Note: the PDK is modified. The flow below ran on ASAP7 with modified .lib files, in which the cells' delays, pin capacitances and power were randomly rescaled. The results are therefore not those of the original ASAP7. The other PDK files (.lef, .gds, wire RC) are unchanged.

==> src/rtl/note_lane.sv <==
// Per-lane note scroller: shifts notes down a DEPTH-cell lane, exposes the two-cell hit zone,
// and turns the raw lane button into a key strobe. Optional macro NOTE_LANE_GHOST_EN adds ghost_out.
module note_lane #(
   parameter int DEPTH = 16,
   parameter int PER_W = 20
) (
   input  logic             clk,
   input  logic             resetn,
   input  logic             enable,
   input  logic [PER_W-1:0] period,
   input  logic             spawn_in,
   input  logic             key_in,
   output logic [DEPTH-1:0] lane_out,
   output logic [1:0]       note_out,
   output logic             key_press,
   output logic             step_out,
   output logic             miss_out
`ifdef NOTE_LANE_GHOST_EN
   ,
   output logic             ghost_out
`endif
);

   logic [DEPTH-1:0] r_lane;
   logic [PER_W-1:0] r_cnt;
   logic             r_spawn;
   logic             r_sync1, r_sync2, r_sync3;
   logic             r_key_press;
   logic             r_step;
   logic             r_miss;
   logic             r_ghost;

   logic [PER_W-1:0] w_per_m1;
   logic             w_step;
   logic             w_hit;
   logic             w_hit_bot;
   logic             w_hit_good;
   logic [DEPTH-1:0] w_kept;
   logic [DEPTH-1:0] w_lane_nxt;

   // A period of 0 behaves as 1, so the terminal count never underflows.
   assign w_per_m1   = (period == '0) ? '0 : period - PER_W'(1);
   assign w_step     = enable & (r_cnt >= w_per_m1);
   assign w_hit      = r_key_press & enable;
   assign w_hit_bot  = w_hit & r_lane[DEPTH-1];
   assign w_hit_good = w_hit & ~r_lane[DEPTH-1] & r_lane[DEPTH-2];

   // The hit is removed before the shift, so a good-cell hit on a step vanishes at its new cell.
   always_comb begin
      w_kept = r_lane;
      if (w_hit_bot)
         w_kept[DEPTH-1] = 1'b0;
      if (w_hit_good)
         w_kept[DEPTH-2] = 1'b0;
      w_lane_nxt = w_kept;
      if (w_step)
         w_lane_nxt = {w_kept[DEPTH-2:0], r_spawn};
   end

   always_ff @(posedge clk) begin
      if (!resetn) begin
         r_lane      <= '0;
         r_cnt       <= '0;
         r_spawn     <= 1'b0;
         r_sync1     <= 1'b0;
         r_sync2     <= 1'b0;
         r_sync3     <= 1'b0;
         r_key_press <= 1'b0;
         r_step      <= 1'b0;
         r_miss      <= 1'b0;
         r_ghost     <= 1'b0;
      end else begin
         r_sync1     <= key_in;
         r_sync2     <= r_sync1;
         r_sync3     <= r_sync2;
         r_key_press <= r_sync2 & ~r_sync3;
         r_step      <= w_step;
         r_miss      <= w_step & w_kept[DEPTH-1];
         r_ghost     <= w_hit & ~r_lane[DEPTH-1] & ~r_lane[DEPTH-2];
         r_lane      <= w_lane_nxt;
         if (enable) begin
            r_cnt <= w_step ? '0 : r_cnt + PER_W'(1);
            // A spawn arriving on the step itself is kept for the following step.
            if (w_step)
               r_spawn <= spawn_in;
            else if (spawn_in)
               r_spawn <= 1'b1;
         end
      end
   end

   assign lane_out  = r_lane;
   assign note_out  = {r_lane[DEPTH-1], r_lane[DEPTH-2]};
   assign key_press = r_key_press;
   assign step_out  = r_step;
   assign miss_out  = r_miss;
`ifdef NOTE_LANE_GHOST_EN
   assign ghost_out = r_ghost;
`else
   logic w_unused_ghost;
   assign w_unused_ghost = r_ghost;
`endif

endmodule

==> config.mk <==
export PLATFORM = asap7
export DESIGN_NAME = note_lane
export DESIGN_NICKNAME = d
export VERILOG_FILES = /design/src/rtl/note_lane.sv
export SDC_FILE = /design/constraint.sdc
export NUM_CORES = 1
export LEC_CHECK = 0
export ABC_AREA = 1
export BUFFER_PORTS_ARGS = -buffer_cell BUFx2_ASAP7_75t_R
export CAP_MARGIN = 20
export CELL_PAD_IN_SITES_DETAIL_PLACEMENT = 0
export CELL_PAD_IN_SITES_GLOBAL_PLACEMENT = 1
export CORE_MARGIN = 1
export CORE_UTILIZATION = 50
export CORNER = TC
export CTS_CLUSTER_DIAMETER = 25
export DETAILED_ROUTE_END_ITERATION = 8
export PLACE_DENSITY = 0.95
export SYNTH_ARGS = -nofsm -noshare
export SYNTH_HDL_FRONTEND = slang
export SYNTH_SLANG_ARGS = --single-unit
export TC_NLDM_LIB_FILES = /design/modified/asap7sc7p5t_AO_RVT_TT_nldm_211120.lib /design/modified/asap7sc7p5t_INVBUF_RVT_TT_nldm_220122.lib /design/modified/asap7sc7p5t_OA_RVT_TT_nldm_211120.lib /design/modified/asap7sc7p5t_SIMPLE_RVT_TT_nldm_211120.lib /design/modified/asap7sc7p5t_SEQ_RVT_TT_nldm_220123.lib
==> constraint.sdc <==
# times in ps, capacitances in fF
create_clock -name clk -period 710 [get_ports clk]
set_input_delay 71 -clock clk [delete_from_list [all_inputs] [get_ports clk]]
set_output_delay 71 -clock clk [all_outputs]
set_load 0.5 [all_outputs]
==> asap7_excerpts/config.mk <==
# Excerpt of asap7/config.mk
# The design's config.mk overrides what is set with ?=.
export DONT_USE_CELLS          = *x1p*_ASAP7* *xp*_ASAP7*
export DONT_USE_CELLS          += SDF* ICG*
export PLACE_DENSITY ?= 0.60
export MIN_ROUTING_LAYER       ?= M2
export MIN_CLK_ROUTING_LAYER   ?= M4
export MAX_ROUTING_LAYER       ?= M7
==> asap7_excerpts/tech.lef <==
# Excerpt of asap7/lef/asap7_tech_1x_201209.lef
LAYER M2
  TYPE ROUTING ;
  DIRECTION HORIZONTAL ;
  WIDTH 0.018 ;
  PITCH 0.045 0.036 ;
END M2
LAYER M3
  TYPE ROUTING ;
  DIRECTION VERTICAL ;
  PITCH 0.036 ;
  WIDTH 0.018 ;
END M3
LAYER M4
  TYPE ROUTING ;
  DIRECTION HORIZONTAL ;
  PITCH 0.048 ;
  WIDTH 0.024 ;
END M4
LAYER M5
  TYPE ROUTING ;
  DIRECTION VERTICAL ;
  PITCH 0.048 ;
  WIDTH 0.024 ;
END M5
LAYER M6
  TYPE ROUTING ;
  DIRECTION HORIZONTAL ;
  PITCH 0.064 ;
  WIDTH 0.032 ;
END M6
LAYER M7
  TYPE ROUTING ;
  DIRECTION VERTICAL ;
  PITCH 0.064 ;
  WIDTH 0.032 ;
  TYPE ROUTING ;
  DIRECTION VERTICAL ;
END M7
# Excerpt of asap7/lef/asap7sc7p5t_28_R_1x_220121a.lef
SITE asap7sc7p5t
  CLASS CORE ;
  SIZE 0.054 BY 0.270 ;
END asap7sc7p5t
==> asap7_excerpts/setRC.tcl <==
# Excerpt of asap7/setRC.tcl
# kohm/um and fF/um, for estimates until the routed wires are extracted.
set_layer_rc -layer M2 -resistance 4.62311E-02 -capacitance 1.84542E-01
set_layer_rc -layer M3 -resistance 3.63251E-02 -capacitance 1.53955E-01
set_layer_rc -layer M4 -resistance 2.03083E-02 -capacitance 1.89434E-01
set_layer_rc -layer M5 -resistance 1.93005E-02 -capacitance 1.71593E-01
set_layer_rc -layer M6 -resistance 1.18619E-02 -capacitance 1.76146E-01
set_layer_rc -layer M7 -resistance 1.25311E-02 -capacitance 1.47030E-01
set_wire_rc -signal -resistance 3.23151E-02 -capacitance 1.73323E-01
set_wire_rc -clock -resistance 5.13971E-02 -capacitance 1.44549E-01
==> asap7_excerpts/modified/cells.lib <==
/* modified .lib (not the original values) */
/* Excerpt of the modified library that the flow read. Cells: for some kinds of gate, the type with
   the most total area after synthesis of run 1. Some cells of the worst setup path after synthesis
   of run 1 are included. Some of that path's arcs have their delay table, with only the index
   points near the path's slews and loads. Further tables are examples, with their first few index
   points only. All files have the units and conditions of the first. Everything else is left out.
   */
/* /design/modified/asap7sc7p5t_AO_RVT_TT_nldm_211120.lib (modified) */
library (asap7sc7p5t_AO_RVT_TT_nldm_211120) {
  delay_model : table_lookup;
  capacitive_load_unit (1,ff);
  leakage_power_unit : "1pW";
  time_unit : "1ps";
  voltage_unit : "1V";
  nom_voltage : 0.7;
  lu_table_template (delay_template_7x7_x1) {
    variable_1 : input_net_transition;
    variable_2 : total_output_net_capacitance;
  }
  power_lut_template (power_template_7x7_x1) {
    variable_1 : input_transition_time;
    variable_2 : total_output_net_capacitance;
  }
  cell (AOI21x1_ASAP7_75t_R) {
    area : 0.11664;
    leakage_power () {
      value : 111.724;
    }
    pin (Y) {
      direction : output;
      function : "(!A1 * !B) + (!A2 * !B)";
      max_capacitance : 23.04;
      timing () {
        related_pin : "A2";
        timing_sense : negative_unate;
        timing_type : combinational;
        cell_rise (delay_template_7x7_x1) {
          index_1 ("5, 10, 20");
          index_2 ("0.72, 1.44, 2.88, 5.76");
          values ( \
            "6.35711, 8.11115, 11.5841, 18.5045", \
            "7.20731, 8.98299, 12.46, 19.393", \
            "8.75211, 10.6452, 14.1467, 21.0767" \
          );
        }
      }
      internal_power () {
        related_pin : "B";
        when : "(!A1 * !A2)";
        rise_power (power_template_7x7_x1) {
          index_1 ("5, 10, 20");
          index_2 ("0.36, 0.72");
          values ( \
            "0.187706, 0.190627", \
            "0.183455, 0.187088", \
            "0.183261, 0.183216" \
          );
        }
      }
    }
    pin (A1) {
      direction : input;
      capacitance : 1.3684;
    }
    pin (A2) {
      direction : input;
      capacitance : 1.18485;
    }
    pin (B) {
      direction : input;
      capacitance : 1.39528;
    }
  }
}
/* /design/modified/asap7sc7p5t_INVBUF_RVT_TT_nldm_220122.lib (modified) */
library (asap7sc7p5t_INVBUF_RVT_TT_nldm_211120) {
  lu_table_template (delay_template_7x7_x1) {
    variable_1 : input_net_transition;
    variable_2 : total_output_net_capacitance;
  }
  cell (BUFx6f_ASAP7_75t_R) {
    area : 0.1458;
    leakage_power () {
      value : 376.53;
    }
    pin (Y) {
      direction : output;
      function : "A";
      max_capacitance : 184.32;
      timing () {
        related_pin : "A";
        timing_sense : positive_unate;
        timing_type : combinational;
        cell_rise (delay_template_7x7_x1) {
          index_1 ("5, 10, 20, 40");
          index_2 ("5.76, 11.52, 23.04");
          values ( \
            "13.5172, 16.8767, 23.1551", \
            "14.8808, 18.245, 24.5229", \
            "17.4844, 20.8347, 27.107", \
            "21.4807, 24.8678, 31.1713" \
          );
        }
      }
    }
    pin (A) {
      direction : input;
      capacitance : 1.26301;
    }
  }
  cell (INVx1_ASAP7_75t_R) {
    area : 0.04374;
    leakage_power () {
      value : 57.2979;
    }
    pin (Y) {
      direction : output;
      function : "!A";
      max_capacitance : 46.08;
      timing () {
        related_pin : "A";
        timing_sense : negative_unate;
        timing_type : combinational;
        cell_fall (delay_template_7x7_x1) {
          index_1 ("10, 20");
          index_2 ("0.72, 1.44");
          values ( \
            "6.6332, 8.73726", \
            "8.69125, 11.5019" \
          );
        }
      }
    }
    pin (A) {
      direction : input;
      capacitance : 0.607529;
    }
  }
}
/* /design/modified/asap7sc7p5t_OA_RVT_TT_nldm_211120.lib (modified) */
library (asap7sc7p5t_OA_RVT_TT_nldm_211120) {
  lu_table_template (delay_template_7x7_x1) {
    variable_1 : input_net_transition;
    variable_2 : total_output_net_capacitance;
  }
  power_lut_template (power_template_7x7_x1) {
    variable_1 : input_transition_time;
    variable_2 : total_output_net_capacitance;
  }
  cell (OAI21x1_ASAP7_75t_R) {
    area : 0.11664;
    leakage_power () {
      value : 189.115;
    }
    pin (Y) {
      direction : output;
      function : "(!A1 * !A2) + (!B)";
      max_capacitance : 46.08;
      timing () {
        related_pin : "A1";
        timing_sense : negative_unate;
        timing_type : combinational;
        cell_rise (delay_template_7x7_x1) {
          index_1 ("5, 10, 20");
          index_2 ("0.72, 1.44");
          values ( \
            "7.95533, 10.1497", \
            "9.12342, 11.3398", \
            "11.5463, 13.8777" \
          );
        }
      }
      internal_power () {
        related_pin : "B";
        when : "(!A1 * A2)";
        rise_power (power_template_7x7_x1) {
          index_1 ("5, 10, 20");
          index_2 ("0.72, 1.44, 2.88");
          values ( \
            "0.261812, 0.264624, 0.269143", \
            "0.254186, 0.259279, 0.26113", \
            "0.250872, 0.252361, 0.258232" \
          );
        }
      }
    }
    pin (A1) {
      direction : input;
      capacitance : 1.05678;
    }
    pin (A2) {
      direction : input;
      capacitance : 0.904872;
    }
    pin (B) {
      direction : input;
      capacitance : 1.18816;
    }
  }
}
/* /design/modified/asap7sc7p5t_SIMPLE_RVT_TT_nldm_211120.lib (modified) */
library (asap7sc7p5t_SIMPLE_RVT_TT_nldm_211120) {
  lu_table_template (delay_template_7x7_x1) {
    variable_1 : input_net_transition;
    variable_2 : total_output_net_capacitance;
  }
  cell (AND2x2_ASAP7_75t_R) {
    area : 0.08748;
    leakage_power () {
      value : 209.7;
    }
    pin (Y) {
      direction : output;
      function : "(A * B)";
      max_capacitance : 92.16;
      timing () {
        related_pin : "A";
        timing_sense : positive_unate;
        timing_type : combinational;
        cell_rise (delay_template_7x7_x1) {
          index_1 ("20, 40, 80");
          index_2 ("1.44, 2.88, 5.76");
          values ( \
            "14.369, 16.6017, 20.5042", \
            "16.7453, 19.0153, 22.9765", \
            "20.1594, 22.5266, 26.5192" \
          );
        }
      }
    }
    pin (A) {
      direction : input;
      capacitance : 0.570325;
    }
    pin (B) {
      direction : input;
      capacitance : 0.62106;
    }
  }
  cell (AND3x2_ASAP7_75t_R) {
    area : 0.10206;
    pin (Y) {
      direction : output;
      function : "(A * B * C)";
      max_capacitance : 92.16;
      timing () {
        related_pin : "A";
        timing_sense : positive_unate;
        timing_type : combinational;
        cell_rise (delay_template_7x7_x1) {
          index_1 ("10, 20");
          index_2 ("1.44, 2.88");
          values ( \
            "17.498, 20.1888", \
            "19.264, 21.874" \
          );
        }
      }
    }
    pin (A) {
      direction : input;
      capacitance : 0.69674;
    }
    pin (B) {
      direction : input;
      capacitance : 0.64995;
    }
    pin (C) {
      direction : input;
      capacitance : 0.689255;
    }
  }
  cell (NAND2x1_ASAP7_75t_R) {
    area : 0.08748;
    leakage_power () {
      value : 81.1996;
    }
    pin (Y) {
      direction : output;
      function : "(!A) + (!B)";
      max_capacitance : 46.08;
    }
    pin (A) {
      direction : input;
      capacitance : 0.871361;
    }
    pin (B) {
      direction : input;
      capacitance : 0.871491;
    }
  }
  cell (NAND2x2_ASAP7_75t_R) {
    area : 0.1458;
    pin (Y) {
      direction : output;
      function : "(!A) + (!B)";
      max_capacitance : 92.16;
      timing () {
        related_pin : "A";
        timing_sense : negative_unate;
        timing_type : combinational;
        cell_rise (delay_template_7x7_x1) {
          index_1 ("5, 10");
          index_2 ("1.44, 2.88");
          values ( \
            "10.1018, 13.0772", \
            "11.7615, 14.6963" \
          );
        }
      }
    }
    pin (A) {
      direction : input;
      capacitance : 1.6914;
    }
    pin (B) {
      direction : input;
      capacitance : 1.79478;
    }
  }
  cell (NOR2x1_ASAP7_75t_R) {
    area : 0.08748;
    leakage_power () {
      value : 71.3946;
    }
    pin (Y) {
      direction : output;
      function : "(!A * !B)";
      max_capacitance : 46.08;
      timing () {
        related_pin : "A";
        timing_sense : negative_unate;
        timing_type : combinational;
        cell_rise (delay_template_7x7_x1) {
          index_1 ("5, 10");
          index_2 ("1.44, 2.88");
          values ( \
            "12.1194, 17.6615", \
            "13.6492, 19.2202" \
          );
        }
      }
    }
    pin (A) {
      direction : input;
      capacitance : 0.86117;
    }
    pin (B) {
      direction : input;
      capacitance : 0.874775;
    }
  }
  cell (OR3x1_ASAP7_75t_R) {
    area : 0.08748;
    leakage_power () {
      value : 93.8472;
    }
    pin (Y) {
      direction : output;
      function : "(A) + (B) + (C)";
      max_capacitance : 46.08;
      timing () {
        related_pin : "A";
        timing_sense : positive_unate;
        timing_type : combinational;
        cell_rise (delay_template_7x7_x1) {
          index_1 ("5, 10, 20");
          index_2 ("0.72, 1.44");
          values ( \
            "10.2446, 12.601", \
            "11.5349, 13.8869", \
            "13.7487, 16.1063" \
          );
        }
      }
    }
    pin (A) {
      direction : input;
      capacitance : 0.621084;
    }
    pin (B) {
      direction : input;
      capacitance : 0.580715;
    }
    pin (C) {
      direction : input;
      capacitance : 0.581015;
    }
  }
  cell (XOR2x2_ASAP7_75t_R) {
    area : 0.16038;
    leakage_power () {
      value : 174.685;
    }
    pin (Y) {
      direction : output;
      function : "(A * !B) + (!A * B)";
      max_capacitance : 92.16;
      timing () {
        related_pin : "A";
        timing_sense : positive_unate;
        timing_type : combinational;
        when : "!B";
        cell_rise (delay_template_7x7_x1) {
          index_1 ("5, 10");
          index_2 ("1.44, 2.88");
          values ( \
            "18.3659, 21.4806", \
            "19.3276, 22.4403" \
          );
        }
      }
    }
    pin (A) {
      direction : input;
      capacitance : 0.865587;
    }
    pin (B) {
      direction : input;
      capacitance : 0.913709;
    }
  }
}
/* /design/modified/asap7sc7p5t_SEQ_RVT_TT_nldm_220123.lib (modified) */
library (asap7sc7p5t_SEQ_RVT_TT_nldm_220123) {
  lu_table_template (delay_template_7x7) {
    variable_1 : input_net_transition;
    variable_2 : total_output_net_capacitance;
  }
  power_lut_template (passive_power_template_7x1) {
    variable_1 : input_transition_time;
  }
  cell (DFFHQNx1_ASAP7_75t_R) {
    area : 0.2916;
    leakage_power () {
      value : 222.845;
    }
    pin (QN) {
      direction : output;
      function : "IQN";
      max_capacitance : 46.08;
      timing () {
        related_pin : "CLK";
        timing_sense : non_unate;
        timing_type : rising_edge;
        cell_rise (delay_template_7x7) {
          index_1 ("5, 10");
          index_2 ("0.72, 1.44");
          values ( \
            "29.5379, 32.6079", \
            "30.6251, 33.6985" \
          );
        }
      }
    }
    pin (CLK) {
      direction : input;
      capacitance : 0.474736;
      internal_power () {
        when : "(!D * !QN)";
        fall_power (passive_power_template_7x1) {
          index_1 ("5, 10");
          values ( \
            "0.407424, 0.404988" \
          );
        }
      }
    }
    pin (D) {
      direction : input;
      capacitance : 0.558822;
    }
    ff (IQN,IQNN) {
      clocked_on : "CLK";
      next_state : "!D";
    }
  }
}
Results with the modified .lib:
**Use of the excerpt's cells after synthesis of run 1**

Cells by type:

| cell type | count | area of all instances (µm²) |
|---|---|---|
| DFFHQNx1 | 43 | 12.539 |
| AOI21x1 | 52 | 6.065 |
| OAI21x1 | 32 | 3.732 |
| AND2x2 | 41 | 3.587 |
| NOR2x1 | 32 | 2.799 |
| NAND2x1 | 30 | 2.624 |
| XOR2x2 | 16 | 2.566 |
| INVx1 | 56 | 2.449 |
| BUFx6f | 5 | 0.729 |
| AND3x2 | 6 | 0.612 |
| OR3x1 | 4 | 0.350 |
| NAND2x2 | 1 | 0.146 |
| other types (21) | 100 | 10.920 |
| all cells | 418 | 49.120 |

**Worst setup path after synthesis of run 1, arc by arc**

OpenSTA, ideal clock, no wires.

- Path kind: input to register
- Arrival at the input port: 71.0 ps

Arc by arc:

| cell type | arc | edge in and out | input transition (ps) | load capacitance (fF) | arc delay (ps) | arrival at the output (ps) |
|---|---|---|---|---|---|---|
| NOR2x1 | A->Y | fall->rise | 0.0 | 2.41 | 14.3 | 85.3 |
| AND2x2 | A->Y | rise->rise | 24.5 | 3.21 | 17.6 | 102.9 |
| AND2x4 | A->Y | rise->rise | 12.1 | 2.63 | 12.7 | 115.6 |
| AND3x1 | B->Y | rise->rise | 6.9 | 1.26 | 16.2 | 131.8 |
| BUFx6f | A->Y | rise->rise | 10.8 | 12.19 | 18.8 | 150.6 |
| INVx4 | A->Y | rise->fall | 17.5 | 3.90 | 8.8 | 159.4 |
| AO21x1 | A2->Y | fall->fall | 9.4 | 0.62 | 12.2 | 171.6 |
| AND2x2 | B->Y | fall->fall | 5.9 | 1.49 | 12.0 | 183.7 |
| AND2x2 | B->Y | fall->fall | 6.3 | 1.63 | 12.3 | 196.0 |
| NAND2x2 | A->Y | fall->rise | 6.6 | 1.51 | 10.8 | 206.8 |
| INVx1 | A->Y | rise->fall | 13.2 | 0.62 | 7.0 | 213.7 |
| AND2x2 | B->Y | fall->fall | 6.9 | 1.18 | 11.8 | 225.6 |
| AOI21x1 | A2->Y | fall->rise | 5.7 | 2.35 | 10.4 | 236.0 |
| AOI21x1 | A2->Y | rise->fall | 16.9 | 5.69 | 15.5 | 251.5 |
| INVx4 | A->Y | fall->rise | 25.1 | 6.13 | 14.4 | 265.9 |
| BUFx6f | A->Y | rise->rise | 16.8 | 7.28 | 17.5 | 283.4 |
| AND3x2 | A->Y | rise->rise | 11.9 | 0.56 | 16.2 | 299.6 |

- Data arrival time: 299.6 ps
- Data required time: 701.1 ps
- Setup slack: 401.5 ps

Results with the modified .lib:
==> metrics.txt, run 1 <==
# TYPE chip_impl_metric gauge
chip_impl_metric{name="drt_pre_antenna_iters",unit=""} 3
chip_impl_metric{name="swShare",unit="%"} 34.9
chip_impl_metric{name="cts.hold.buffers_added",unit=""} 0
chip_impl_info{name="critical_path.reg2reg.startpoint",value="r_cnt[7]"} 1
chip_impl_metric{name="finalSetupViolCount",unit=""} 0
chip_impl_metric{name="detailed_place_hpwl",unit="µm"} 680
chip_impl_metric{name="cts.path.max_buffers",unit=""} 2
chip_impl_metric{name="stdcell_area",unit="µm²"} 53.3
chip_impl_metric{name="placement.io_buffers",unit=""} 45
chip_impl_metric{name="grt_usage",unit="%"} 7.43
chip_impl_metric{name="die_h",unit="µm"} 11.9
chip_impl_metric{name="grt_pass1_wl",unit="µm"} 1390
chip_impl_metric{name="power_density",unit="mW/mm²"} 1860
chip_impl_metric{name="global_route.overflow_total",unit=""} 0
chip_impl_metric{name="min_period_over_period",unit="%"} 52.7
chip_impl_info{name="largest_area_contributor_in_the_netlist",value="DFFHQNx1"} 1
chip_impl_metric{name="detailroute.via_count",unit=""} 3407
chip_impl_metric{name="post_cts_resized",unit=""} 0
chip_impl_metric{name="maximum_number_of_pins_on_one_net_before_global_route_repair",unit=""} 24
chip_impl_metric{name="floorplan.initialDensity",unit="%"} 51.1
chip_impl_metric{name="critPathArrivalTime",unit="ps"} 404
chip_impl_metric{name="detail_route.drc_violations",unit=""} 0
chip_impl_metric{name="period_needed",unit="ps"} 374
chip_impl_metric{name="synth_largest_type_area_fraction",unit="%"} 25.5
chip_impl_metric{name="area_inside_the_core_boundary",unit="µm²"} 96.1
chip_impl_metric{name="gpl.final_weighted_congestion",unit=""} 0.581
chip_impl_metric{name="setup-tns-final",unit="ps"} 0
chip_impl_metric{name="clkSlewWorstSetupHoldPaths",unit="ps"} 27
chip_impl_metric{name="clock_sinks",unit=""} 43
chip_impl_metric{name="via_per_inst",unit=""} 6.48
chip_impl_metric{name="clockPowerShare",unit="%"} 28.7
chip_impl_info{name="hold_path.startpoint",value="r_sync3"} 1
chip_impl_info{name="critical_path.reg2reg.endpoint",value="lane_out[2]"} 1
chip_impl_metric{name="timing.hold.ws",unit="ps"} 30.1
chip_impl_metric{name="fp-row-count",unit=""} 36
chip_impl_metric{name="critPathRequiredTime",unit="ps"} 740
chip_impl_metric{name="power.net_switching",unit="W"} 0.0000346
chip_impl_info{name="clock_tree.root_cell",value="BUFx2"} 1
chip_impl_metric{name="cts.repair_timing.setup_buffer_count",unit=""} 0
chip_impl_metric{name="headroom_to_the_max_slew_limit",unit="%"} 25.7
chip_impl_metric{name="cts.htree.levels",unit=""} 2
chip_impl_metric{name="irDropWorstVdd",unit="mV"} 0.871
chip_impl_metric{name="share_of_total_power_in_sequential_cells",unit="%"} 52.1
chip_impl_metric{name="nets",unit=""} 480
chip_impl_metric{name="synthToLayoutAreaGrowth",unit="%"} 8.61
chip_impl_info{name="start_kind",value="primary input"} 1
chip_impl_metric{name="avgRoutedWirePerCell",unit="µm"} 1.60
chip_impl_metric{name="timing.reg2reg.setup_slack",unit="ps"} 464
chip_impl_metric{name="syn_nets",unit=""} 443
chip_impl_metric{name="floorplan.die.width",unit="µm"} 11.9
chip_impl_info{name="tritoncts",value="done"} 1
chip_impl_info{name="result_of_the_run",value="completed"} 1
chip_impl_metric{name="portion_of_the_post_synthesis_area_used_by_sequential_elements",unit="%"} 25.5
chip_impl_info{name="setup_repair_after_global_routing_missed_its_margin",value="no"} 1
chip_impl_metric{name="wl",unit="µm"} 839
chip_impl_metric{name="relative_contribution_of_combinational_cells_to_total_power",unit="%"} 19.2
chip_impl_info{name="critPathLaunch",value="period[0]"} 1
chip_impl_metric{name="post_synth_instance_area",unit="µm²"} 49.1
chip_impl_metric{name="reg2regPathDepth",unit=""} 11
chip_impl_info{name="min_delay_path_class",value="reg -> reg"} 1
chip_impl_info{name="synth_area_leaders",value="DFFHQNx1, AOI21x1, OAI21x1"} 1
chip_impl_metric{name="dpl_cell_area",unit="µm²"} 52.9
chip_impl_metric{name="syn_avg_cell_area",unit="µm²"} 0.118
chip_impl_info{name="timing_worst_setup_path_type",value="in -> reg"} 1
chip_impl_metric{name="max_freq",unit="MHz"} 2670
chip_impl_metric{name="worst-path-max-fanout",unit=""} 18
chip_impl_info{name="final_common_cell",value="INVx1"} 1
chip_impl_metric{name="ys.warnings.count",unit=""} 1
chip_impl_metric{name="total_leakage_power",unit="nW"} 50.7
chip_impl_metric{name="antenna_left",unit=""} 0
chip_impl_metric{name="finalClockSkew",unit="ps"} 3.86
chip_impl_metric{name="max-cap-violations",unit=""} 0
chip_impl_metric{name="fin_util",unit="%"} 55.5
chip_impl_metric{name="tightest_slew",unit="ps"} 238
chip_impl_metric{name="holdPathStages",unit=""} 1
chip_impl_info{name="most-common-layout-cells",value="INVx1, AOI21x1, BUFx2, DFFHQNx1, AND2x2"} 1
chip_impl_metric{name="synth.ff_latch_count",unit=""} 43
chip_impl_metric{name="detail_route.iter0.violations",unit=""} 44
chip_impl_metric{name="pin_count",unit=""} 46
chip_impl_metric{name="timing.final.max_slew_violations",unit=""} 0
chip_impl_metric{name="post_route_cells_drive_above_1_share",unit="%"} 30.2
chip_impl_info{name="timing.critical_path.to_type",value="register"} 1
chip_impl_metric{name="die_area",unit="µm²"} 142
chip_impl_metric{name="worst_skew_pair.late_latency",unit="ps"} 42
chip_impl_metric{name="tritoncts.num_buffers",unit=""} 5
chip_impl_info{name="min_delay_worst_endpoint",value="key_press"} 1
chip_impl_metric{name="diodes",unit=""} 0
chip_impl_metric{name="layout_setup_ws",unit="ps"} 336
chip_impl_metric{name="yosys.cell_types.count",unit=""} 33
chip_impl_metric{name="final_hold_viol_count",unit=""} 0
chip_impl_metric{name="vias_in_the_first_global_route",unit=""} 3206
chip_impl_metric{name="cell_internal_pwr",unit="W"} 0.0000646
chip_impl_metric{name="pre_cts_ws",unit="ps"} 296
chip_impl_metric{name="syn-instance-count",unit=""} 418
-- per-layer routing --
layer	global-route usage, %	wire length, µm	share of wire, %
M2	16.9	341	41
M3	15.3	406	48
M4	2.31	76	9.1
M5	1.59	16	1.9
M6	0	0	0
M7	0	0	0
-- sequential cells by signal (all words and copies together) (netlist names) --
name	cells
key_press	1
miss_out	1
r_sync2	1
r_cnt	20
r_sync3	1
lane_out	16
r_spawn	1
r_sync1	1
step_out	1
-- power by group through the flow --
stage | clock [W] | sequential (W) | combinational [W]
after global placement | 0 | 0.0000539 | 0.0000189
after floorplan | 0 | 0.0000538 | 0.0000143
after detailed placement | 0 | 0.0000539 | 0.0000190
final | 0.0000285 | 0.0000517 | 0.0000191
after CTS | 0.0000290 | 0.0000517 | 0.0000191
after global routing | 0.0000309 | 0.0000517 | 0.0000201
-- metrics by stage --
stage	std cells	total power, W
2_1_floorplan	418	0.0000681
3_3_place_gp	519	0.0000728
3_5_place_dp	520	0.0000730
4_1_cts	526	0.0000999
5_1_grt	526	0.000103
6_report	526	0.0000993
-- worst max-delay path by stage --
stage | end | slack, ps
global route | lane_out[1] | 322
global placement | r_cnt[13] | 271
detailed placement | lane_out[5] | 296
finish | lane_out[2] | 336
CTS | lane_out[2] | 339
floorplan | r_cnt[14] | 401
-- layout make-up --
cell class | instances | area (µm²)
fillers | 531 | 42.7
multi-input cells | 301 | 32.2
well taps | 72 | 2.10
clock buffers | 6 | 0.437
flip-flops and latches | 43 | 12.5
repair buffers | 46 | 3.43
inverters | 58 | 2.62
-- cells in the mapped netlist --
master    number
OA22x2         1
AND3x4         1
AND3x1        37
OA21x2         2
AO31x2         1
AO221x1        1
OR2x2          1
XOR2x2        16
INVx4          2
BUFx2          9
BUFx3          1
NAND2x1       30
NOR2x2         3
BUFx6f         5
DFFHQNx1      43
AOI211x1       2
OAI21x1       32
XNOR2x2        5
AOI22x1        2
AND4x1         5
AND5x1         3
OR3x1          4
NAND2x2        1
NAND3x1        5
BUFx12f        1
AND2x2        41
AO21x1        12
AOI21x1       52
NOR2x1        32
AND2x4         5
NOR3x1         1
AND3x2         6
INVx1         56
-- worst max-delay path, stage by stage --
cell     delay [ps]
BUFx2            17
NOR2x2           18
AND2x4           16
AND2x4           14
AND3x1           64
NOR2x1           37
NAND2x1          18
AND3x1           16
AND3x1           15
AND2x2           13
AOI21x1           8
AOI21x1          35
BUFx6f           31
NAND2x1          13
AOI21x1           7
-- cells by family after synthesis --
| group | count (synthesis) | share of synthesized area [%] |
|---|---|---|
| AND/OR/NAND/NOR | 175 | 33.9 |
| AO/OA/AOI/OAI | 105 | 24.9 |
| buffers and inverters | 74 | 8.88 |
| flip-flops | 43 | 25.5 |
| XOR/XNOR | 21 | 6.86 |
No activity file was read; power rests on OpenSTA's default activity.
==> run 2, diff against run 1 <==
--- a/config.mk
+++ b/config.mk
@@ -11,11 +11,11 @@
 export CELL_PAD_IN_SITES_DETAIL_PLACEMENT = 0
 export CELL_PAD_IN_SITES_GLOBAL_PLACEMENT = 1
 export CORE_MARGIN = 1
-export CORE_UTILIZATION = 50
+export CORE_UTILIZATION = 42
 export CORNER = TC
 export CTS_CLUSTER_DIAMETER = 25
 export DETAILED_ROUTE_END_ITERATION = 8
-export PLACE_DENSITY = 0.95
+export PLACE_DENSITY = 0.9
 export SYNTH_ARGS = -nofsm -noshare
 export SYNTH_HDL_FRONTEND = slang
 export SYNTH_SLANG_ARGS = --single-unit
==> constraint.sdc (replaced) <==
# times in ps, capacitances in fF
create_clock -name clk -period 305 [get_ports clk]
set_input_delay 30.5 -clock clk [delete_from_list [all_inputs] [get_ports clk]]
set_output_delay 30.5 -clock clk [all_outputs]
set_load 0.5 [all_outputs]
Results with the modified .lib:
==> metrics.txt, run 2 (synthesized netlist as in run 1, its figures left out) <==
# TYPE chip_impl_metric gauge
chip_impl_metric{name="avgRoutedWirePerCell",unit="µm"} 1.65
chip_impl_metric{name="stdcell_area",unit="µm²"} 55.0
chip_impl_metric{name="max_freq",unit="MHz"} 3910
chip_impl_info{name="most-common-layout-cells",value="INVx1, AOI21x1, BUFx2, DFFHQNx1, AND2x2"} 1
chip_impl_metric{name="power_density",unit="mW/mm²"} 4800
chip_impl_metric{name="grt_pass1_wl",unit="µm"} 1510
chip_impl_metric{name="tightest_slew",unit="ps"} 77.9
chip_impl_metric{name="largest_reg_flops",unit=""} 20
chip_impl_info{name="start_kind",value="primary input"} 1
chip_impl_metric{name="finalClockSkew",unit="ps"} 3.35
chip_impl_metric{name="antenna_left",unit=""} 0
chip_impl_info{name="timing.critical_path.to_type",value="register"} 1
chip_impl_metric{name="critical-path-max-stage-delay",unit="ps"} 24
chip_impl_metric{name="period_needed",unit="ps"} 256
chip_impl_info{name="clock_tree.root_cell",value="BUFx4"} 1
chip_impl_metric{name="diodes",unit=""} 0
chip_impl_info{name="cell_occurring_most_often_along_the_worst_timing_path",value="AND2x2"} 1
chip_impl_metric{name="critPathRequiredTime",unit="ps"} 345
chip_impl_metric{name="timing.hold.ws",unit="ps"} 4.00
chip_impl_metric{name="routed-wl-m3",unit="µm"} 431
chip_impl_metric{name="total_leakage_power",unit="nW"} 53.1
chip_impl_metric{name="drt_pre_antenna_iters",unit=""} 4
chip_impl_metric{name="fp-row-count",unit=""} 39
chip_impl_metric{name="reg2regPathDepth",unit=""} 9
chip_impl_metric{name="clkSlewWorstSetupHoldPaths",unit="ps"} 21
chip_impl_metric{name="nets",unit=""} 491
chip_impl_metric{name="irDropWorstVdd",unit="mV"} 2.17
chip_impl_metric{name="floorplan.die.width",unit="µm"} 12.8
chip_impl_metric{name="final_hold_viol_count",unit=""} 0
chip_impl_metric{name="tritoncts.num_buffers",unit=""} 5
chip_impl_info{name="critPathSlowestCell",value="BUFx3"} 1
chip_impl_metric{name="min_period_over_period",unit="%"} 83.9
chip_impl_info{name="max_flop_register",value="r_cnt"} 1
chip_impl_metric{name="timing.reg2reg.setup_slack",unit="ps"} 73
chip_impl_metric{name="grt_usage",unit="%"} 6.83
chip_impl_metric{name="detailed_place_hpwl",unit="µm"} 725
chip_impl_metric{name="headroom_to_the_max_slew_limit",unit="%"} 75.6
chip_impl_metric{name="worst_skew_pair.late_latency",unit="ps"} 45
chip_impl_metric{name="m4_length",unit="µm"} 64
chip_impl_metric{name="via_per_inst",unit=""} 6.49
chip_impl_info{name="min_delay_path_class",value="in -> reg"} 1
chip_impl_info{name="critPathLaunch",value="period[5]"} 1
chip_impl_metric{name="wl",unit="µm"} 898
chip_impl_metric{name="wirelength_m2",unit="µm"} 389
chip_impl_info{name="final_common_cell",value="INVx1"} 1
chip_impl_metric{name="cts.hold.buffers_added",unit=""} 1
chip_impl_metric{name="max-cap-violations",unit=""} 0
chip_impl_metric{name="detail_route.iter0.violations",unit=""} 51
chip_impl_metric{name="critPathArrivalTime",unit="ps"} 296
chip_impl_metric{name="global_route.overflow_total",unit=""} 0
chip_impl_metric{name="placement.io_buffers",unit=""} 45
chip_impl_metric{name="setup-tns-final",unit="ps"} 0
chip_impl_metric{name="dpl_cell_area",unit="µm²"} 54.0
chip_impl_metric{name="post_cts_resized",unit=""} 0
chip_impl_metric{name="vias_in_the_first_global_route",unit=""} 3368
chip_impl_info{name="critPathCapture",value="lane_out[8]"} 1
chip_impl_info{name="tritoncts",value="done"} 1
chip_impl_info{name="timing_worst_setup_path_type",value="in -> reg"} 1
chip_impl_metric{name="worst-path-max-fanout",unit=""} 17
chip_impl_metric{name="cts.path.max_buffers",unit=""} 2
chip_impl_info{name="result_of_the_run",value="completed"} 1
chip_impl_metric{name="gpl.final_weighted_congestion",unit=""} 0.552
chip_impl_metric{name="detail_route.drc_violations",unit=""} 0
chip_impl_metric{name="die_h",unit="µm"} 12.8
chip_impl_metric{name="cts.htree.levels",unit=""} 2
chip_impl_metric{name="clock_sinks",unit=""} 43
chip_impl_metric{name="die_area",unit="µm²"} 164
chip_impl_metric{name="filler_cells_inserted",unit=""} 633
chip_impl_info{name="cp_cell_sequence",value="BUFx2 -> NOR2x1 -> AND2x2 -> AND2x4 -> AND3x1 -> BUFx6f -> BUFx3 -> OAI21x1 -> AND2x2 -> AND2x2 -> NAND2x2 -> INVx1 -> AND2x2 -> AOI21x1 -> AOI21x1 -> BUFx3 -> NAND2x1 -> AOI21x1"} 1
chip_impl_metric{name="timing.final.max_slew_violations",unit=""} 0
chip_impl_metric{name="pin_count",unit=""} 46
chip_impl_metric{name="finalSetupViolCount",unit=""} 0
chip_impl_metric{name="maximum_number_of_pins_on_one_net_before_global_route_repair",unit=""} 24
chip_impl_metric{name="detailroute.via_count",unit=""} 3538
chip_impl_info{name="setup_repair_after_global_routing_missed_its_margin",value="no"} 1
chip_impl_metric{name="cts.repair_timing.setup_buffer_count",unit=""} 0
chip_impl_metric{name="floorplan.initialDensity",unit="%"} 43.4
chip_impl_metric{name="synthToLayoutAreaGrowth",unit="%"} 11.9
chip_impl_info{name="critical_path.reg2reg.startpoint",value="r_cnt[0]"} 1
chip_impl_info{name="critical_path.reg2reg.endpoint",value="r_cnt[12]"} 1
chip_impl_metric{name="area_inside_the_core_boundary",unit="µm²"} 113
chip_impl_metric{name="post_route_cells_drive_above_1_share",unit="%"} 32.1
run 2: power by group:
part / switching (W) / leakage (nW) / internal [W]
sequential: 0.00000130 / 9.16 / 0.000119
clock: 0.0000576 / 1.06 / 0.0000394
combinational: 0.0000304 / 42.9 / 0.0000159
run 2: final cells by class:
type,count,area (µm²),area share (%)
multi-input cells,301,32.2,58.6
clock inverters,2,0.175,0.318
well taps,78,2.27,4.14
repair buffers,57,4.43,8.06
clock buffers,6,0.714,1.30
flip-flops and latches,43,12.5,22.8
inverters,58,2.62,4.77
run 2: layer usage:
layer / track usage (%) / vias up / share of wire (%)
M1: - / 1461 / -
M2: 16.1 / 1914 / 43
M3: 13.8 / 150 / 48
M4: 1.92 / 13 / 7.1
M5: 1.30 / 0 / 1.4
M6: 0 / 0 / 0
M7: 0 / - / 0
run 2: worst max-delay path, delay by kind of cell:
family / cells / cell delay, ps
simple gates: 9 / 131
buf+inv: 5 / 87
compound gates: 4 / 39
run 2: how the worst min path moves through the flow:
| stage | from | endpoint | slack [ps] | depth (start not counted) |
|---|---|---|---|---|
| 2_1_floorplan | r_sync3 | key_press | 30 | 1 |
| 3_3_place_gp | r_sync3 | key_press | 30 | 1 |
| 3_5_place_dp | r_sync3 | key_press | 31 | 1 |
| 4_1_cts | spawn_in | r_spawn | 4 | 3 |
| 5_1_grt | spawn_in | r_spawn | 3 | 3 |
| 6_report | spawn_in | r_spawn | 4 | 3 |
run 2: metrics by stage:
step	power [W]	worst slack (ps)	instances	util, %
after floorplan	0.000159	37.0	418	-
after global placement	0.000171	9.37	536	47.7
after detailed placement	0.000171	6.73	536	47.7
after CTS	0.000265	51.9	545	48.6
after global routing	0.000272	41.3	545	48.6
final	0.000264	49.0	545	48.6
==> run 3, diff against run 2 <==
--- a/config.mk
+++ b/config.mk
@@ -11,11 +11,11 @@
 export CELL_PAD_IN_SITES_DETAIL_PLACEMENT = 0
 export CELL_PAD_IN_SITES_GLOBAL_PLACEMENT = 1
 export CORE_MARGIN = 1
-export CORE_UTILIZATION = 42
+export CORE_UTILIZATION = 46
 export CORNER = TC
 export CTS_CLUSTER_DIAMETER = 25
 export DETAILED_ROUTE_END_ITERATION = 8
-export PLACE_DENSITY = 0.9
+export PLACE_DENSITY = 0.93
 export SYNTH_ARGS = -nofsm -noshare
 export SYNTH_HDL_FRONTEND = slang
 export SYNTH_SLANG_ARGS = --single-unit
==> constraint.sdc (replaced) <==
# times in ps, capacitances in fF
create_clock -name clk -period 270 [get_ports clk]
set_input_delay 27 -clock clk [delete_from_list [all_inputs] [get_ports clk]]
set_output_delay 27 -clock clk [all_outputs]
set_load 0.5 [all_outputs]
Results with the modified .lib:
==> metrics.txt, run 3 (synthesized netlist as in run 1, its figures left out) <==
# TYPE chip_impl_metric gauge
chip_impl_metric{name="worst-path-max-fanout",unit=""} 17
chip_impl_info{name="cp_cell_sequence",value="BUFx2 -> NOR2x1 -> AND2x2 -> AND2x4 -> AND3x1 -> BUFx6f -> INVx4 -> AO21x1 -> AND2x2 -> AND2x2 -> NAND2x2 -> INVx1 -> AND2x2 -> AOI21x1 -> AOI21x1 -> INVx4 -> AND3x2"} 1
chip_impl_info{name="cell_occurring_most_often_along_the_worst_timing_path",value="AND2x2"} 1
chip_impl_metric{name="groute.layer.m3.usage",unit="%"} 16.3
chip_impl_metric{name="power_density",unit="mW/mm²"} 5050
chip_impl_metric{name="total_leakage_power",unit="nW"} 58.9
chip_impl_metric{name="tritoncts.num_buffers",unit=""} 5
chip_impl_info{name="critPathCapture",value="r_cnt[18]"} 1
chip_impl_metric{name="headroom_to_the_max_slew_limit",unit="%"} 77.9
chip_impl_metric{name="max_freq",unit="MHz"} 3980
chip_impl_metric{name="drt_pre_antenna_iters",unit=""} 4
chip_impl_metric{name="nets",unit=""} 539
chip_impl_metric{name="period_needed",unit="ps"} 251
chip_impl_metric{name="cts.repair_timing.setup_buffer_count",unit=""} 0
chip_impl_metric{name="cts.path.max_buffers",unit=""} 2
chip_impl_metric{name="global_route.usage.m2",unit="%"} 17.0
chip_impl_metric{name="area_inside_the_core_boundary",unit="µm²"} 102
chip_impl_metric{name="final_hold_viol_count",unit=""} 0
chip_impl_metric{name="wl",unit="µm"} 915
chip_impl_metric{name="fp-row-count",unit=""} 37
chip_impl_metric{name="avgRoutedWirePerCell",unit="µm"} 1.55
chip_impl_metric{name="clkSlewWorstSetupHoldPaths",unit="ps"} 30
chip_impl_info{name="critPathSlowestCell",value="AND3x2"} 1
chip_impl_metric{name="maximum_number_of_pins_on_one_net_before_global_route_repair",unit=""} 23
chip_impl_info{name="max_flop_register",value="r_cnt"} 1
chip_impl_metric{name="vias_in_the_first_global_route",unit=""} 3603
chip_impl_info{name="final_common_cell",value="INVx1"} 1
chip_impl_metric{name="grt_usage",unit="%"} 7.67
chip_impl_metric{name="floorplan.initialDensity",unit="%"} 47.9
chip_impl_metric{name="finalClockSkew",unit="ps"} 4.53
chip_impl_metric{name="floorplan.die.width",unit="µm"} 12.3
chip_impl_info{name="critical_path.reg2reg.startpoint",value="r_cnt[0]"} 1
chip_impl_metric{name="pin_count",unit=""} 46
chip_impl_metric{name="critPathArrivalTime",unit="ps"} 284
chip_impl_metric{name="detailed_place_hpwl",unit="µm"} 772
chip_impl_info{name="min_delay_path_class",value="in -> reg"} 1
chip_impl_metric{name="synthToLayoutAreaGrowth",unit="%"} 20.3
chip_impl_metric{name="detailroute.via_count",unit=""} 3660
chip_impl_info{name="critPathLaunch",value="period[8]"} 1
chip_impl_metric{name="post_route_cells_drive_above_1_share",unit="%"} 38.4
chip_impl_metric{name="gpl.final_weighted_congestion",unit=""} 0.572
chip_impl_info{name="result_of_the_run",value="completed"} 1
chip_impl_metric{name="finalSetupViolCount",unit=""} 0
chip_impl_metric{name="irDropWorstVdd",unit="mV"} 2.55
chip_impl_metric{name="detail_route.drc_violations",unit=""} 0
chip_impl_info{name="gr-max-usage-layer",value="M2"} 1
chip_impl_metric{name="dpl_cell_area",unit="µm²"} 58.1
chip_impl_metric{name="worst_skew_pair.late_latency",unit="ps"} 43
chip_impl_metric{name="min_period_over_period",unit="%"} 93.0
chip_impl_metric{name="cts.htree.levels",unit=""} 2
chip_impl_metric{name="via_per_inst",unit=""} 6.21
chip_impl_metric{name="critPathRequiredTime",unit="ps"} 303
chip_impl_info{name="critical_path.reg2reg.endpoint",value="r_cnt[12]"} 1
chip_impl_metric{name="critical-path-max-stage-delay",unit="ps"} 21
chip_impl_metric{name="placement.io_buffers",unit=""} 45
chip_impl_metric{name="timing.reg2reg.setup_slack",unit="ps"} 36
chip_impl_metric{name="reg2regPathDepth",unit=""} 9
chip_impl_metric{name="clock_sinks",unit=""} 43
chip_impl_metric{name="die_h",unit="µm"} 12.3
chip_impl_info{name="timing.critical_path.to_type",value="register"} 1
chip_impl_info{name="timing_worst_setup_path_type",value="in -> reg"} 1
chip_impl_metric{name="stdcell_area",unit="µm²"} 59.1
chip_impl_info{name="tritoncts",value="done"} 1
chip_impl_metric{name="max-cap-violations",unit=""} 0
chip_impl_info{name="most-common-layout-cells",value="INVx1, BUFx3, AOI21x1, BUFx2, DFFHQNx1"} 1
chip_impl_metric{name="largest_reg_flops",unit=""} 20
chip_impl_metric{name="diodes",unit=""} 0
chip_impl_metric{name="global_route.overflow_total",unit=""} 0
chip_impl_metric{name="filler_cells_inserted",unit=""} 572
chip_impl_info{name="clock_tree.root_cell",value="BUFx2"} 1
chip_impl_metric{name="die_area",unit="µm²"} 152
chip_impl_metric{name="grtUsagem4",unit="%"} 2.01
chip_impl_metric{name="antenna_left",unit=""} 0
chip_impl_metric{name="total_power",unit="W"} 0.000298
chip_impl_metric{name="grt_pass1_wl",unit="µm"} 1560
chip_impl_info{name="start_kind",value="primary input"} 1
chip_impl_metric{name="timing.final.max_slew_violations",unit=""} 0
chip_impl_metric{name="tightest_slew",unit="ps"} 70.8
chip_impl_info{name="setup_repair_after_global_routing_missed_its_margin",value="no"} 1
chip_impl_metric{name="detail_route.iter0.violations",unit=""} 44
run 3: cell types whose count changed in the layout (fill, tap and decap cells not counted), moves of 2 or more:
cell / change
BUFx3: +45
BUFx4: -5
BUFx8: +2
BUFx2: +6
BUFx6f: +2
run 3: stage by stage:
| step | cells | util, % | TNS, ps | setup WS (ps) | hold WS, ps |
|---|---|---|---|---|---|
| 3_5_place_dp | 579 | 56.7 | -644 | -22.3 | 31.6 |
| 3_3_place_gp | 579 | 56.7 | -571 | -18.6 | 30.5 |
| 5_1_grt | 589 | 57.6 | 0 | 16.0 | 2.71 |
| 6_report | 589 | 57.6 | 0 | 18.9 | 7.45 |
| 4_1_cts | 589 | 57.6 | 0 | 23.6 | 5.95 |
| 2_1_floorplan | 418 | - | 0 | 5.48 | 30.0 |
run 3: routing by layer:
metal | wire length, µm | vias up
M1 | - | 1557
M2 | 373 | 1940
M3 | 460 | 140
M4 | 62 | 23
M5 | 19 | 0
M6 | 0 | 0
M7 | 0 | -
run 3: where the power goes:
| part | internal [W] | total [W] | switching, W |
|---|---|---|---|
| Combinational | 0.0000267 | 0.0000637 | 0.0000369 |
| Sequential | 0.000134 | 0.000136 | 0.00000143 |
| Clock | 0.0000380 | 0.0000988 | 0.0000608 |
| Total | 0.000199 | 0.000298 | 0.0000991 |
run 3: layout make-up:
class	instances	area [µm²]	share of cell area (%)
clock inverter	1	0.0875	0.148
timing repair buffer	105	8.73	14.8
clock buffer	7	0.714	1.21
sequential	43	12.5	21.2
multi-input combinational	301	32.2	54.5
tap	74	2.16	3.65
inverter	58	2.62	4.44
run 3: what timing repair did:
item,4_1_cts,5_1_grt
endpoints found under the hold margin,2,0
resized for setup,0,0
hold buffers,2,0
run 3: worst max-delay path, delay by kind of cell:
kind | cells | cell delay, ps
AND/OR/NAND/NOR | 9 | 137
AO/OA/AOI/OAI | 3 | 39
buffers and inverters | 5 | 71
run 3: worst min path at each step:
stage | start | endpoint | slack (ps) | cells past startpoint
3_5_place_dp | r_sync3 | key_press | 32 | 1
5_1_grt | key_in | r_sync1 | 3 | 3
3_3_place_gp | r_sync3 | key_press | 30 | 1
6_report | key_in | r_sync1 | 7 | 3
2_1_floorplan | r_sync3 | key_press | 30 | 1
4_1_cts | key_in | r_sync1 | 6 | 3
